==> src/rtl/seg_scan_ctrl_if.sv <==
// Requester/display bus for seg_scan_ctrl.
// master: digit requester side (drives enable, nibbles, decimal points).
// slave : scan controller side (drives decoder index/enable and segment data).
interface seg_scan_ctrl_if #(
   parameter int NUM_DIGITS = 4
);
   logic                    enable;
   logic [4*NUM_DIGITS-1:0] digits_i;
   logic [NUM_DIGITS-1:0]   dp_i;
   logic [3:0]              dec_in;
   logic                    dec_enable;
   logic [3:0]              nibble_o;
   logic                    dp_o;
   logic                    frame_o;

   modport master (
      output enable, digits_i, dp_i,
      input  dec_in, dec_enable, nibble_o, dp_o, frame_o
   );

   modport slave (
      input  enable, digits_i, dp_i,
      output dec_in, dec_enable, nibble_o, dp_o, frame_o
   );
endinterface

==> src/rtl/seg_scan_ctrl.sv <==
// Time-multiplexed 7-segment scan controller.
// Rotates through NUM_DIGITS slots of DIV cycles each; the first BLANK cycles
// of every slot keep the decoder disabled to suppress ghosting. Digit data is
// snapshotted at frame boundaries so a frame never shows a mix of old and new.
// Optional macro LEADING_ZERO_BLANK_EN: keeps the decoder disabled in slots
// holding leading zeros (digit 0 is always shown).
module seg_scan_ctrl #(
   parameter int NUM_DIGITS = 4,
   parameter int DIV        = 50000,
   parameter int BLANK      = 16
) (
   input  logic           clk,
   input  logic           rst_n,
   seg_scan_ctrl_if.slave bus
);
   localparam int CW = $clog2(DIV);

   typedef enum logic {IDLE, ACTIVE} state_t;

   state_t                  state_q;
   logic [CW-1:0]           cnt_q;
   logic [3:0]              idx_q;
   logic [4*NUM_DIGITS-1:0] shd_dig_q;
   logic [NUM_DIGITS-1:0]   shd_dp_q;

   logic        active, slot_end, last_idx, frame_end, drive_ph;
   logic [15:0][3:0] dig16;
   logic [15:0] dp16, supp16;

   assign active    = (state_q == ACTIVE);
   assign slot_end  = (cnt_q == CW'(DIV-1));
   assign last_idx  = (idx_q == 4'(NUM_DIGITS-1));
   assign frame_end = active && slot_end && last_idx;

   // Drive phase covers the slot after the blanking interval.
   generate
      if (BLANK == 0) begin : g_noblank
         assign drive_ph = 1'b1;
      end else begin : g_blank
         assign drive_ph = (cnt_q >= CW'(BLANK));
      end
   endgenerate

`ifdef LEADING_ZERO_BLANK_EN
   logic                  load;
   logic                  zrun;
   logic [NUM_DIGITS-1:0] supp_d, supp_q;

   assign load = bus.enable && (!active || frame_end);

   // Suppress digit k (k>0) when it and every more-significant digit is zero.
   always_comb begin
      zrun   = 1'b1;
      supp_d = '0;
      for (int k = NUM_DIGITS-1; k >= 0; k--) begin
         zrun      = zrun & (bus.digits_i[4*k +: 4] == 4'd0);
         supp_d[k] = zrun & (k != 0);
      end
   end

   // Mask is captured together with the shadow snapshot.
   always_ff @(posedge clk or negedge rst_n) begin
      if (!rst_n)    supp_q <= '0;
      else if (load) supp_q <= supp_d;
   end
`endif

   // Zero-padded 16-entry views so the 4-bit index can select directly.
   always_comb begin
      dig16  = '0;
      dp16   = '0;
      supp16 = '0;
      for (int k = 0; k < NUM_DIGITS; k++) begin
         dig16[k] = shd_dig_q[4*k +: 4];
         dp16[k]  = shd_dp_q[k];
`ifdef LEADING_ZERO_BLANK_EN
         supp16[k] = supp_q[k];
`endif
      end
   end

   // Scan FSM: slot counter, digit index and frame-boundary snapshot.
   always_ff @(posedge clk or negedge rst_n) begin
      if (!rst_n) begin
         state_q   <= IDLE;
         cnt_q     <= '0;
         idx_q     <= '0;
         shd_dig_q <= '0;
         shd_dp_q  <= '0;
      end else begin
         case (state_q)
            IDLE: begin
               if (bus.enable) begin
                  state_q   <= ACTIVE;
                  cnt_q     <= '0;
                  idx_q     <= '0;
                  shd_dig_q <= bus.digits_i;
                  shd_dp_q  <= bus.dp_i;
               end
            end
            ACTIVE: begin
               if (!bus.enable) begin
                  state_q <= IDLE;
                  cnt_q   <= '0;
                  idx_q   <= '0;
               end else if (slot_end) begin
                  cnt_q <= '0;
                  if (last_idx) begin
                     idx_q     <= '0;
                     shd_dig_q <= bus.digits_i;
                     shd_dp_q  <= bus.dp_i;
                  end else begin
                     idx_q <= idx_q + 4'd1;
                  end
               end else begin
                  cnt_q <= cnt_q + CW'(1);
               end
            end
            default: state_q <= IDLE;
         endcase
      end
   end

   // Moore output decode; everything is quiet while idle.
   assign bus.dec_in     = active ? idx_q : 4'd0;
   assign bus.dec_enable = active && drive_ph && !supp16[idx_q];
   assign bus.nibble_o   = active ? dig16[idx_q] : 4'd0;
   assign bus.dp_o       = active && dp16[idx_q];
   assign bus.frame_o    = frame_end;
endmodule
==> src/flat_wrapper.sv <==
// flat-port wrapper written by rule: the top's interface ports become plain ports
module seg_scan_ctrl_flat 
#(
   parameter int NUM_DIGITS = 4,
   parameter int DIV        = 50000,
   parameter int BLANK      = 16
)
  (clk, rst_n, bus_enable, bus_digits_i, bus_dp_i, bus_dec_in, bus_dec_enable, bus_nibble_o, bus_dp_o, bus_frame_o);
  seg_scan_ctrl_if #(.NUM_DIGITS(NUM_DIGITS)) bus_i ();
  input  logic clk;
  input  logic rst_n;
  input wire logic [$bits(bus_i.enable)-1:0] bus_enable;
  input wire logic [$bits(bus_i.digits_i)-1:0] bus_digits_i;
  input wire logic [$bits(bus_i.dp_i)-1:0] bus_dp_i;
  output wire logic [$bits(bus_i.dec_in)-1:0] bus_dec_in;
  output wire logic [$bits(bus_i.dec_enable)-1:0] bus_dec_enable;
  output wire logic [$bits(bus_i.nibble_o)-1:0] bus_nibble_o;
  output wire logic [$bits(bus_i.dp_o)-1:0] bus_dp_o;
  output wire logic [$bits(bus_i.frame_o)-1:0] bus_frame_o;
  assign bus_i.enable = bus_enable;
  assign bus_i.digits_i = bus_digits_i;
  assign bus_i.dp_i = bus_dp_i;
  assign bus_dec_in = bus_i.dec_in;
  assign bus_dec_enable = bus_i.dec_enable;
  assign bus_nibble_o = bus_i.nibble_o;
  assign bus_dp_o = bus_i.dp_o;
  assign bus_frame_o = bus_i.frame_o;
  seg_scan_ctrl #(.NUM_DIGITS(NUM_DIGITS), .DIV(DIV), .BLANK(BLANK)) u_core (.clk(clk), .rst_n(rst_n), .bus(bus_i));
endmodule
==> config.mk <==
export PLATFORM = asap7
export DESIGN_NAME = seg_scan_ctrl_flat
export DESIGN_NICKNAME = d
export VERILOG_FILES = /design/src/rtl/seg_scan_ctrl_if.sv /design/src/rtl/seg_scan_ctrl.sv /design/src/flat_wrapper.sv
export SDC_FILE = /design/constraint.sdc
export NUM_CORES = 1
export LEC_CHECK = 0
export BUFFER_PORTS_ARGS = -buffer_cell BUFx2_ASAP7_75t_R
export CAP_MARGIN = 25
export CORE_MARGIN = 1.2
export CORE_UTILIZATION = 29
export CORNER = TC
export CTS_CLUSTER_DIAMETER = 30
export DETAILED_ROUTE_END_ITERATION = 6
export GPL_ROUTABILITY_DRIVEN = 1
export SYNTH_ARGS = -nofsm -noshare
export SYNTH_HDL_FRONTEND = slang
export SYNTH_SLANG_ARGS = --single-unit
==> constraint.sdc <==
# times in ps, capacitances in fF
create_clock -name clk -period 256 [get_ports clk]
set_input_delay 25.6 -clock clk [delete_from_list [all_inputs] [get_ports clk]]
set_output_delay 25.6 -clock clk [all_outputs]
set_load 1 [all_outputs]
==> impl_metrics.json, run 1 <==
{
  "status": "finished, violations left",
  "violations": "negative hold slack, negative setup slack",
  "drt-total-wl_microns": 819,
  "rows": 39,
  "clockBufferDepth": 2,
  "io_buffers": 33,
  "grt_max_degree": 42,
  "synth_cell_types": 28,
  "drc": 0,
  "route.detailed.wl_per_inst_microns": 1.71,
  "yosys.area.top_type": "DFFASRHQNx1",
  "dieArea_sq_um": 178,
  "gp_congestion": 0.560,
  "multi_input_area_sq_um": 17.3,
  "cp-end-kind": "primary output",
  "hold_violations": 11,
  "ys_ff_latch": 41,
  "dp.cells": 426,
  "start_util": 0.303,
  "synth_top_area_frac": 0.449,
  "setup_viol": 43,
  "seq_area_frac_synth": 0.449,
  "hold_path.class": "in2async",
  "drt-vias-per-instance": 6.18,
  "cts_max_level": 2,
  "r2r_cells": 8,
  "fillers": 578,
  "coreArea_sq_um": 114,
  "syn2layout_area_growth_pct": 40.6,
  "syn_avg_cell_area_sq_um": 0.134,
  "die_h_microns": 13.3,
  "synth_area_sq_um": 34.6,
  "grt_usage": 0.0567,
  "setup.worst_path.class": "reg2out",
  "drt_iter0_drc": 109,
  "drive_gt1_frac": 0.424,
  "holdWs_ps": -8.38,
  "cts_made_buffers": 5,
  "required_ps": 230,
  "num-nets-final": 423,
  "final.setup.tns_ps": -1159,
  "layout_commonest_cell": "BUFx2",
  "io_pins": 34,
  "worst_pin_slew_ps": 202,
  "rsz0062_at_grt": "yes",
  "ant_nets": 0,
  "clock.fmax_mhz": 3190,
  "drv_slew": 0,
  "powerDensity_mw_per_mm2": 7950,
  "cts_tree": "built",
  "clock-sinks": 41,
  "synthCells": 258,
  "regToRegSetupSlack_ps": -40,
  "finalCritPeriodShare": 1.23,
  "worstPathArrival_ps": 288,
  "diodes": 0,
  "cellLeakagePower_nw": 39.7,
  "hpwlAfterDp_microns": 538,
  "root_buffer": "BUFx4",
  "grt.overflow.total": 0,
  "worst_slack_ps": -58.0,
  "ys_top_cells_by_area": "DFFASRHQNx1 (45%), AO21x1 (8.8%), NOR2x1 (7.6%), NAND2x1 (4.5%), OA211x2 (4.0%)",
  "most-common-layout-cells": "BUFx2 (62), DFFASRHQNx1 (41), TIEHIx1 (41)",
  "drt-pass1-iter-count": 3,
  "clk_latency_ps": 57,
  "slew-limit-headroom": 0.370,
  "regArea_sq_um": 15.5,
  "vias": 2958,
  "pre_cts_ws_ps": -30.8,
  "clkSlewWorstSetupHoldPaths_ps": 25,
  "vdd_ir_drop_max_mv": 4.28,
  "grt_pass1_vias": 2685,
  "period_minus_slack_ps": 314,
  "critPathMaxFanout": 2,
  "grt_pass1_wl_microns": 1300,
  "synth_warnings": 1,
  "cp-start-kind": "flop",
  "fin_skew_ps": 2.96,
  "max_cap_violations": 0,
  "die_w_microns": 13.3,
  "finalNonFillerCells": 479
}
## worst max-delay path, stage by stage (launching register included)
cell         delay (ps)
DFFASRHQNx1          66
OR5x1                57
OR4x1                40
OR4x1                40
INVx1                11
BUFx3                17
## synthesized netlist by cell type (all sizes together)
cell type and n:
INV 31, OR4 13, AOI21 3, OAI21 5, AO21 35, NOR2 30
AND4 4, DFFASRHQN 41, NOR3 1, AO221 1, TIEHI 1, NAND2 18
AND3 9, OA211 12, BUF 15, AND5 2, AO32 3, NAND3 1
OR2 4, OR3 7, XOR2 1, OR5 1, AND2 5, OA21 12
OAI22 2, AO22 1
## cells by family after synthesis
family,synth area share
XOR/XNOR,0.00463
other,0.00126
flip-flops,0.449
AND/OR/NAND/NOR,0.254
buffers and inverters,0.0737
AO/OA/AOI/OAI,0.218
## flip-flops by register name, summed over array words and instances, names as in the netlist
| signal | cells |
|---|---|
| u_core.shd_dig_q | 16 |
| u_core.idx_q | 4 |
| u_core.cnt_q | 16 |
| u_core.shd_dp_q | 4 |
| u_core.active | 1 |
## per-layer routing
metal / GRT usage / wire [microns] / up-vias
M7: 0 / 0 / -
M6: 0 / 0 / 0
M5: 0.0242 / 41 / 0
M4: 0.0131 / 61 / 31
M3: 0.107 / 386 / 156
M2: 0.134 / 330 / 1644
M1: - / - / 1127
## metrics by stage
stage	cell area [sq um]	hold WS, ps	utilization	total power [mW]
3_3_place_gp	42.9	39.6	0.375	0.249
6_report	48.7	-8.38	0.426	0.387
2_1_floorplan	36.6	4.44	-	0.225
5_1_grt	48.7	0.0561	0.426	0.401
4_1_cts	47.3	0.00405	0.414	0.381
3_5_place_dp	42.9	39.8	0.375	0.249
## layout make-up
cell class                 instances  area share
multi-input combinational        170       0.356
sequential                        41       0.319
timing repair buffer             110       0.196
tap                               78      0.0467
tie                               41      0.0368
inverter                          31      0.0284
clock buffer                       6      0.0141
clock inverter                     2     0.00329
## where the power goes
group	switching (mW)	internal, mW	leakage, nW
logic	0.0495	0.0577	32.2
clock network	0.0669	0.0519	1.01
registers	0.0147	0.146	6.45
## path summary, 6_finish.rpt
kind | start | to
worst max-delay path | u_core.cnt_q[1] | bus_frame_o
worst min-delay path | rst_n | u_core.cnt_q[0]
worst max register to register | u_core.cnt_q[1] | u_core.cnt_q[8]
worst min register to register | u_core.cnt_q[2] | u_core.cnt_q[2]
max in group asynchronous | rst_n | u_core.shd_dig_q[7]
min in group clk | bus_digits_i[1] | u_core.shd_dig_q[1]
## what timing repair did
item                       in CTS  in global routing
setup buffers                   6                  2
gates cloned                    6                  0
setup endpoints to repair      43                 42
gates resized for setup        29                 13
pin swaps                      31                  5
hold endpoints to repair       21                  8
hold buffers                   24                  8
Note: power is estimated with default switching activity, not from simulation.
==> inputs of run 2 (changes only) <==
--- a/config.mk
+++ b/config.mk
@@ -10,7 +10,8 @@
 export CORE_MARGIN = 1.2
 export CORE_UTILIZATION = 29
 export CORNER = TC
-export CTS_CLUSTER_DIAMETER = 30
+export CTS_BUF_LIST = BUFx4_ASAP7_75t_R
+export CTS_CLUSTER_DIAMETER = 8
 export DETAILED_ROUTE_END_ITERATION = 6
 export GPL_ROUTABILITY_DRIVEN = 1
 export SYNTH_ARGS = -nofsm -noshare
==> run 2 against run 1 <==
  * The flow still finishes with violations (negative hold slack, negative setup slack)
  * Final cell count up 0.42%
  * Routed wire length increased by 2.8%
  * Utilization rose by 0.96 points
  * Maximum frequency shrank 0.71%
  * Count of clock-buffer cells in the layout decreased by 1
  * Worst hold slack improved by 6.1 ps
  * Total power down 0.54%
  * Global-route usage about the same
  * Largest cell class unchanged
==> impl_metrics.json, run 2 (synthesis gave the netlist of run 1 again) <==
{
  "status": "finished, violations left",
  "violations": "negative hold slack, negative setup slack",
  "clk_latency_ps": 58,
  "fin_util": 0.436,
  "most-common-layout-cells": "BUFx2 (63), DFFASRHQNx1 (41), TIEHIx1 (41)",
  "vias": 2961,
  "drv_slew": 0,
  "cp_top_family": "simple AND/OR/NAND/NOR gates",
  "drive_gt1_frac": 0.444,
  "drt-pass1-iter-count": 4,
  "p_switching_mw": 0.136,
  "crit_path_start": "u_core.cnt_q[1]",
  "die_h_microns": 13.3,
  "io_pins": 34,
  "top_regs": "u_core.cnt_q x16, u_core.shd_dig_q x16",
  "cp-start-kind": "flop",
  "slew-limit-headroom": 0.425,
  "worst_pin_slew_ps": 184,
  "seqPwrFrac": 0.423,
  "die_w_microns": 13.3,
  "r2r_end": "u_core.shd_dp_q[2]",
  "gp_congestion": 0.560,
  "r2r-start": "u_core.cnt_q[1]",
  "m3_length_microns": 404,
  "path_buf_inv": 2,
  "grt_max_degree": 42,
  "drc": 0,
  "hold_violations": 6,
  "cellLeakagePower_nw": 41.4,
  "hpwlAfterDp_microns": 538,
  "root_buffer": "BUFx4",
  "r2r_cells": 8,
  "hold_path.class": "in2async",
  "rows": 39,
  "rsz0062_at_grt": "yes",
  "setup.worst_path.class": "reg2out",
  "finalNonFillerCells": 481,
  "powerDensity_mw_per_mm2": 7730,
  "internal-power_mw": 0.249,
  "cp_slowest_cell": "DFFASRHQNx1",
  "layout_commonest_cell": "BUFx2",
  "clkSlewWorstSetupHoldPaths_ps": 26,
  "drt-total-wl_microns": 842,
  "setup_viol": 42,
  "regToRegSetupSlack_ps": -32,
  "cts_max_level": 2,
  "vdd_ir_drop_max_mv": 3.84,
  "worstPathArrival_ps": 291,
  "clock-sinks": 41,
  "required_ps": 230,
  "crit_chain": "OR5x1, OR4x1, OR4x1, INVx1, BUFx3",
  "grt_usage": 0.0568,
  "cp_num_cells": 5,
  "finalPower_mw": 0.385,
  "grt_pass1_vias": 2715,
  "diodes": 0,
  "grt.overflow.total": 0,
  "finalCritPeriodShare": 1.24,
  "start_util": 0.303,
  "holdWs_ps": -2.23,
  "final.setup.tns_ps": -1055,
  "io_buffers": 33,
  "drt_iter0_drc": 71,
  "dieArea_sq_um": 178,
  "cp-end-kind": "primary output",
  "cts_tree": "built",
  "clockBufferDepth": 2,
  "m2_length_microns": 331,
  "power_frac_comb": 0.296,
  "route.detailed.wl_per_inst_microns": 1.75,
  "drt-vias-per-instance": 6.16,
  "max_cap_violations": 0,
  "syn2layout_area_growth_pct": 43.8,
  "pre_cts_ws_ps": -30.8,
  "cts_made_buffers": 5,
  "path_common_cell": "OR4x1",
  "swShare": 0.353,
  "grt_pass1_wl_microns": 1300,
  "clock.fmax_mhz": 3160,
  "power_frac_clock": 0.281,
  "critPathMaxFanout": 2,
  "ant_nets": 0,
  "dr_wl_m4_microns": 62,
  "dp.cells": 426,
  "num-nets-final": 425,
  "worst_slack_ps": -60.2,
  "fin_skew_ps": 3.36,
  "coreArea_sq_um": 114,
  "period_minus_slack_ps": 316,
  "cpPeakStageDelay_ps": 67
}
==> run 2: changes by cell type in the layout (fill, tap and decap cells not counted), sizes merged <==
cell	previous run	this run
BUF	116	117
INV	33	34
==> run 2: worst max-delay path by stage <==
stage | endpoint | slack (ps)
floorplan | u_core.cnt_q[1] | -33
global placement | u_core.cnt_q[15] | -27
detailed placement | u_core.cnt_q[1] | -31
CTS | bus_frame_o | -59
global route | bus_frame_o | -67
finish | bus_frame_o | -60
==> run 2: timing repair <==
| action | in CTS | in global routing |
|---|---|---|
| setup endpoints to repair | 43 | 43 |
| setup buffers | 7 | 2 |
| hold buffers | 22 | 10 |
| hold endpoints to repair | 21 | 10 |
| cloned | 5 | 2 |
| gates resized for setup | 38 | 14 |
| pin swaps | 14 | 4 |
==> run 2: cell type report <==
type                       instances  area [sq um]
multi-input combinational        170          17.7
inverter                          31          1.39
timing repair buffer             112          10.3
clock buffer                       5         0.510
clock inverter                     3         0.219
fill                             568          64.5
tie                               41          1.79
sequential                        41          15.5
tap                               78          2.27
==> run 2: metrics by stage <==
stage	hold slack, ps	cell area [sq um]
floorplan	4.44	36.6
global placement	39.6	42.9
detailed placement	39.8	42.9
CTS	0.331	48.1
global route	-0.684	49.8
finish	-2.23	49.8
==> run 2: metal layers <==
metal / up-vias / global-route usage / share of wire
M1: 1131 / - / -
M7: - / 0 / 0
M4: 34 / 0.0142 / 0.074
M5: 0 / 0.0233 / 0.052
M2: 1618 / 0.130 / 0.39
M3: 178 / 0.111 / 0.48
M6: 0 / 0 / 0
==> run 2: power groups by stage <==
stage	sequential (mW)	clock (mW)	combinational [mW]
3_3_place_gp	0.162	0	0.0867
6_report	0.163	0.108	0.114
5_1_grt	0.164	0.116	0.119
4_1_cts	0.161	0.110	0.106
3_5_place_dp	0.162	0	0.0869
2_1_floorplan	0.162	0	0.0626
==> inputs of run 3 (changes only) <==
--- a/config.mk
+++ b/config.mk
@@ -5,15 +5,17 @@
 export SDC_FILE = /design/constraint.sdc
 export NUM_CORES = 1
 export LEC_CHECK = 0
+export ABC_AREA = 0
 export BUFFER_PORTS_ARGS = -buffer_cell BUFx2_ASAP7_75t_R
 export CAP_MARGIN = 25
 export CORE_MARGIN = 1.2
-export CORE_UTILIZATION = 29
+export CORE_UTILIZATION = 54
 export CORNER = TC
 export CTS_BUF_LIST = BUFx4_ASAP7_75t_R
 export CTS_CLUSTER_DIAMETER = 8
 export DETAILED_ROUTE_END_ITERATION = 6
 export GPL_ROUTABILITY_DRIVEN = 1
+export PLACE_DENSITY = 0.8
 export SYNTH_ARGS = -nofsm -noshare
 export SYNTH_HDL_FRONTEND = slang
 export SYNTH_SLANG_ARGS = --single-unit
==> run 3 against run 2 <==
  * The run still ends with negative hold slack, negative setup slack unresolved
  * Maximum frequency grew 4.2%
  * Flip-flop and latch count is the same
  * Register-to-register slack gained 2 ps
  * Non-clock buffer count shrank 3
  * Global-route usage grew 2.9 points
  * Die area shrank 39%
  * Clock skew grew 2.2 ps
  * Count of clock-buffer cells in the layout is the same
  * Clock power is essentially flat
  * Via count grew 1.4%
  * Largest power group unchanged
  * Worst hold slack lost 2.6 ps
  * Total power shrank 1.7%
==> impl_metrics.json, run 3 (synthesis gave the netlist of run 1 again) <==
{
  "status": "finished, violations left",
  "violations": "negative hold slack, negative setup slack",
  "r2r_cells": 7,
  "cp-end-kind": "primary output",
  "holdWs_ps": -4.85,
  "fin_skew_ps": 5.59,
  "num-nets-final": 422,
  "drt-vias-per-instance": 6.56,
  "required_ps": 230,
  "diodes": 0,
  "crit_path_start": "u_core.cnt_q[1]",
  "hpwlAfterDp_microns": 500,
  "die_h_microns": 10.4,
  "pre_cts_ws_ps": -14.6,
  "m3_length_microns": 386,
  "clock.fmax_mhz": 3290,
  "setup_viol": 37,
  "setup.worst_path.class": "reg2out",
  "grt_max_degree": 42,
  "cpPeakStageDelay_ps": 63,
  "finalCritPeriodShare": 1.19,
  "drive_gt1_frac": 0.423,
  "r2r-start": "u_core.cnt_q[1]",
  "top_regs": "u_core.cnt_q x16, u_core.shd_dig_q x16",
  "gp_congestion": 0.571,
  "cts_tree": "built",
  "io_buffers": 33,
  "fin_area_sq_um": 48.3,
  "clock-sinks": 41,
  "placed_area_sq_um": 42.4,
  "clkSlewWorstSetupHoldPaths_ps": 27,
  "most-common-layout-cells": "BUFx2 (60), DFFASRHQNx1 (41), TIEHIx1 (41)",
  "drt-total-wl_microns": 787,
  "ant_nets": 0,
  "m2_length_microns": 293,
  "drv_slew": 0,
  "rsz0062_at_grt": "yes",
  "worstPathArrival_ps": 278,
  "grt_pass1_wl_microns": 1230,
  "cp-start-kind": "flop",
  "die_w_microns": 10.4,
  "worst_pin_slew_ps": 187,
  "dr_wl_m4_microns": 74,
  "drt-pass1-iter-count": 4,
  "cp_num_cells": 5,
  "drt_iter0_drc": 129,
  "cts_made_buffers": 5,
  "period_minus_slack_ps": 304,
  "drc": 0,
  "coreArea_sq_um": 62.2,
  "vias": 3003,
  "fillers": 275,
  "dieArea_sq_um": 108,
  "regToRegSetupSlack_ps": -30,
  "route.detailed.wl_per_inst_microns": 1.72,
  "path_common_cell": "OR4x1",
  "start_util": 0.557,
  "grt.overflow.total": 0,
  "clk_latency_ps": 59,
  "cellLeakagePower_nw": 40.5,
  "layout_commonest_cell": "BUFx2",
  "rows": 29,
  "worst_slack_ps": -47.5,
  "crit_chain": "OR5x1, OR4x1, OR4x1, INVx1, BUFx3",
  "root_buffer": "BUFx4",
  "max_cap_violations": 0,
  "critPathMaxFanout": 2,
  "hold_violations": 4,
  "grt_pass1_vias": 2698,
  "powerDensity_mw_per_mm2": 7830,
  "grt_usage": 0.0854,
  "io_pins": 34,
  "cp_slowest_cell": "DFFASRHQNx1",
  "slew-limit-headroom": 0.416,
  "cts_max_level": 2,
  "path_buf_inv": 2,
  "vdd_ir_drop_max_mv": 2.95,
  "syn2layout_area_growth_pct": 39.6,
  "hold_path.class": "in2async",
  "clockBufferDepth": 2,
  "cp_top_family": "simple AND/OR/NAND/NOR gates"
}
-- run 3: cell count changes in the layout (fill, tap and decap cells not counted), moves of 3 or more --
| cell | previous run | this run |
|---|---|---|
| NOR2x1 | 9 | 17 |
| NOR2x2 | 21 | 13 |
| BUFx12f | 6 | 3 |
| BUFx2 | 63 | 60 |
-- run 3: worst paths after layout --
check / end
max: bus_frame_o
min: u_core.shd_dig_q[2]
max reg2reg: u_core.shd_dig_q[11]
min reg2reg: u_core.cnt_q[2]
max in group asynchronous: u_core.cnt_q[11]
min in group clk: u_core.shd_dig_q[12]
-- run 3: what timing repair did --
item | in CTS | in global routing
endpoints found under the setup margin | 37 | 40
gates cloned | 6 | 1
setup buffers | 9 | 7
hold endpoints to repair | 21 | 7
pin swaps | 10 | 20
hold buffers | 22 | 7
resized for setup | 24 | 24
-- run 3: layout make-up --
| type | count | area [sq um] | share of cell area |
|---|---|---|---|
| multi-input combinational | 170 | 17.4 | 0.360 |
| sequential | 41 | 15.5 | 0.321 |
| timing repair buffer | 109 | 9.77 | 0.202 |
| tie | 41 | 1.79 | 0.0371 |
| tap | 58 | 1.69 | 0.0350 |
| inverter | 31 | 1.39 | 0.0286 |
| clock buffer | 5 | 0.510 | 0.0106 |
| clock inverter | 3 | 0.262 | 0.00543 |
-- run 3: per-stage QoR --
stage | utilization | instances | total power [mW] | TNS [ps]
final | 0.778 | 458 | 0.379 | -825
after detailed placement | 0.681 | 405 | 0.247 | -241
after CTS | 0.752 | 450 | 0.368 | -792
after floorplan | - | 298 | 0.225 | -598
after global placement | 0.681 | 405 | 0.246 | -174
after global routing | 0.778 | 458 | 0.392 | -1086
-- run 3: per-layer routing --
metal	GRT usage	vias to the layer above	share of wire
M1	-	1125	-
M2	0.204	1637	0.37
M3	0.164	215	0.49
M4	0.0154	26	0.094
M5	0.0362	0	0.042
M6	0	0	0
M7	0	-	0
-- run 3: report_power, final --
group	switching (mW)	internal, mW	leakage (nW)
Sequential	0.0158	0.146	6.45
Clock	0.0686	0.0416	0.904
Combinational	0.0492	0.0571	33.1
Total	0.134	0.245	40.5
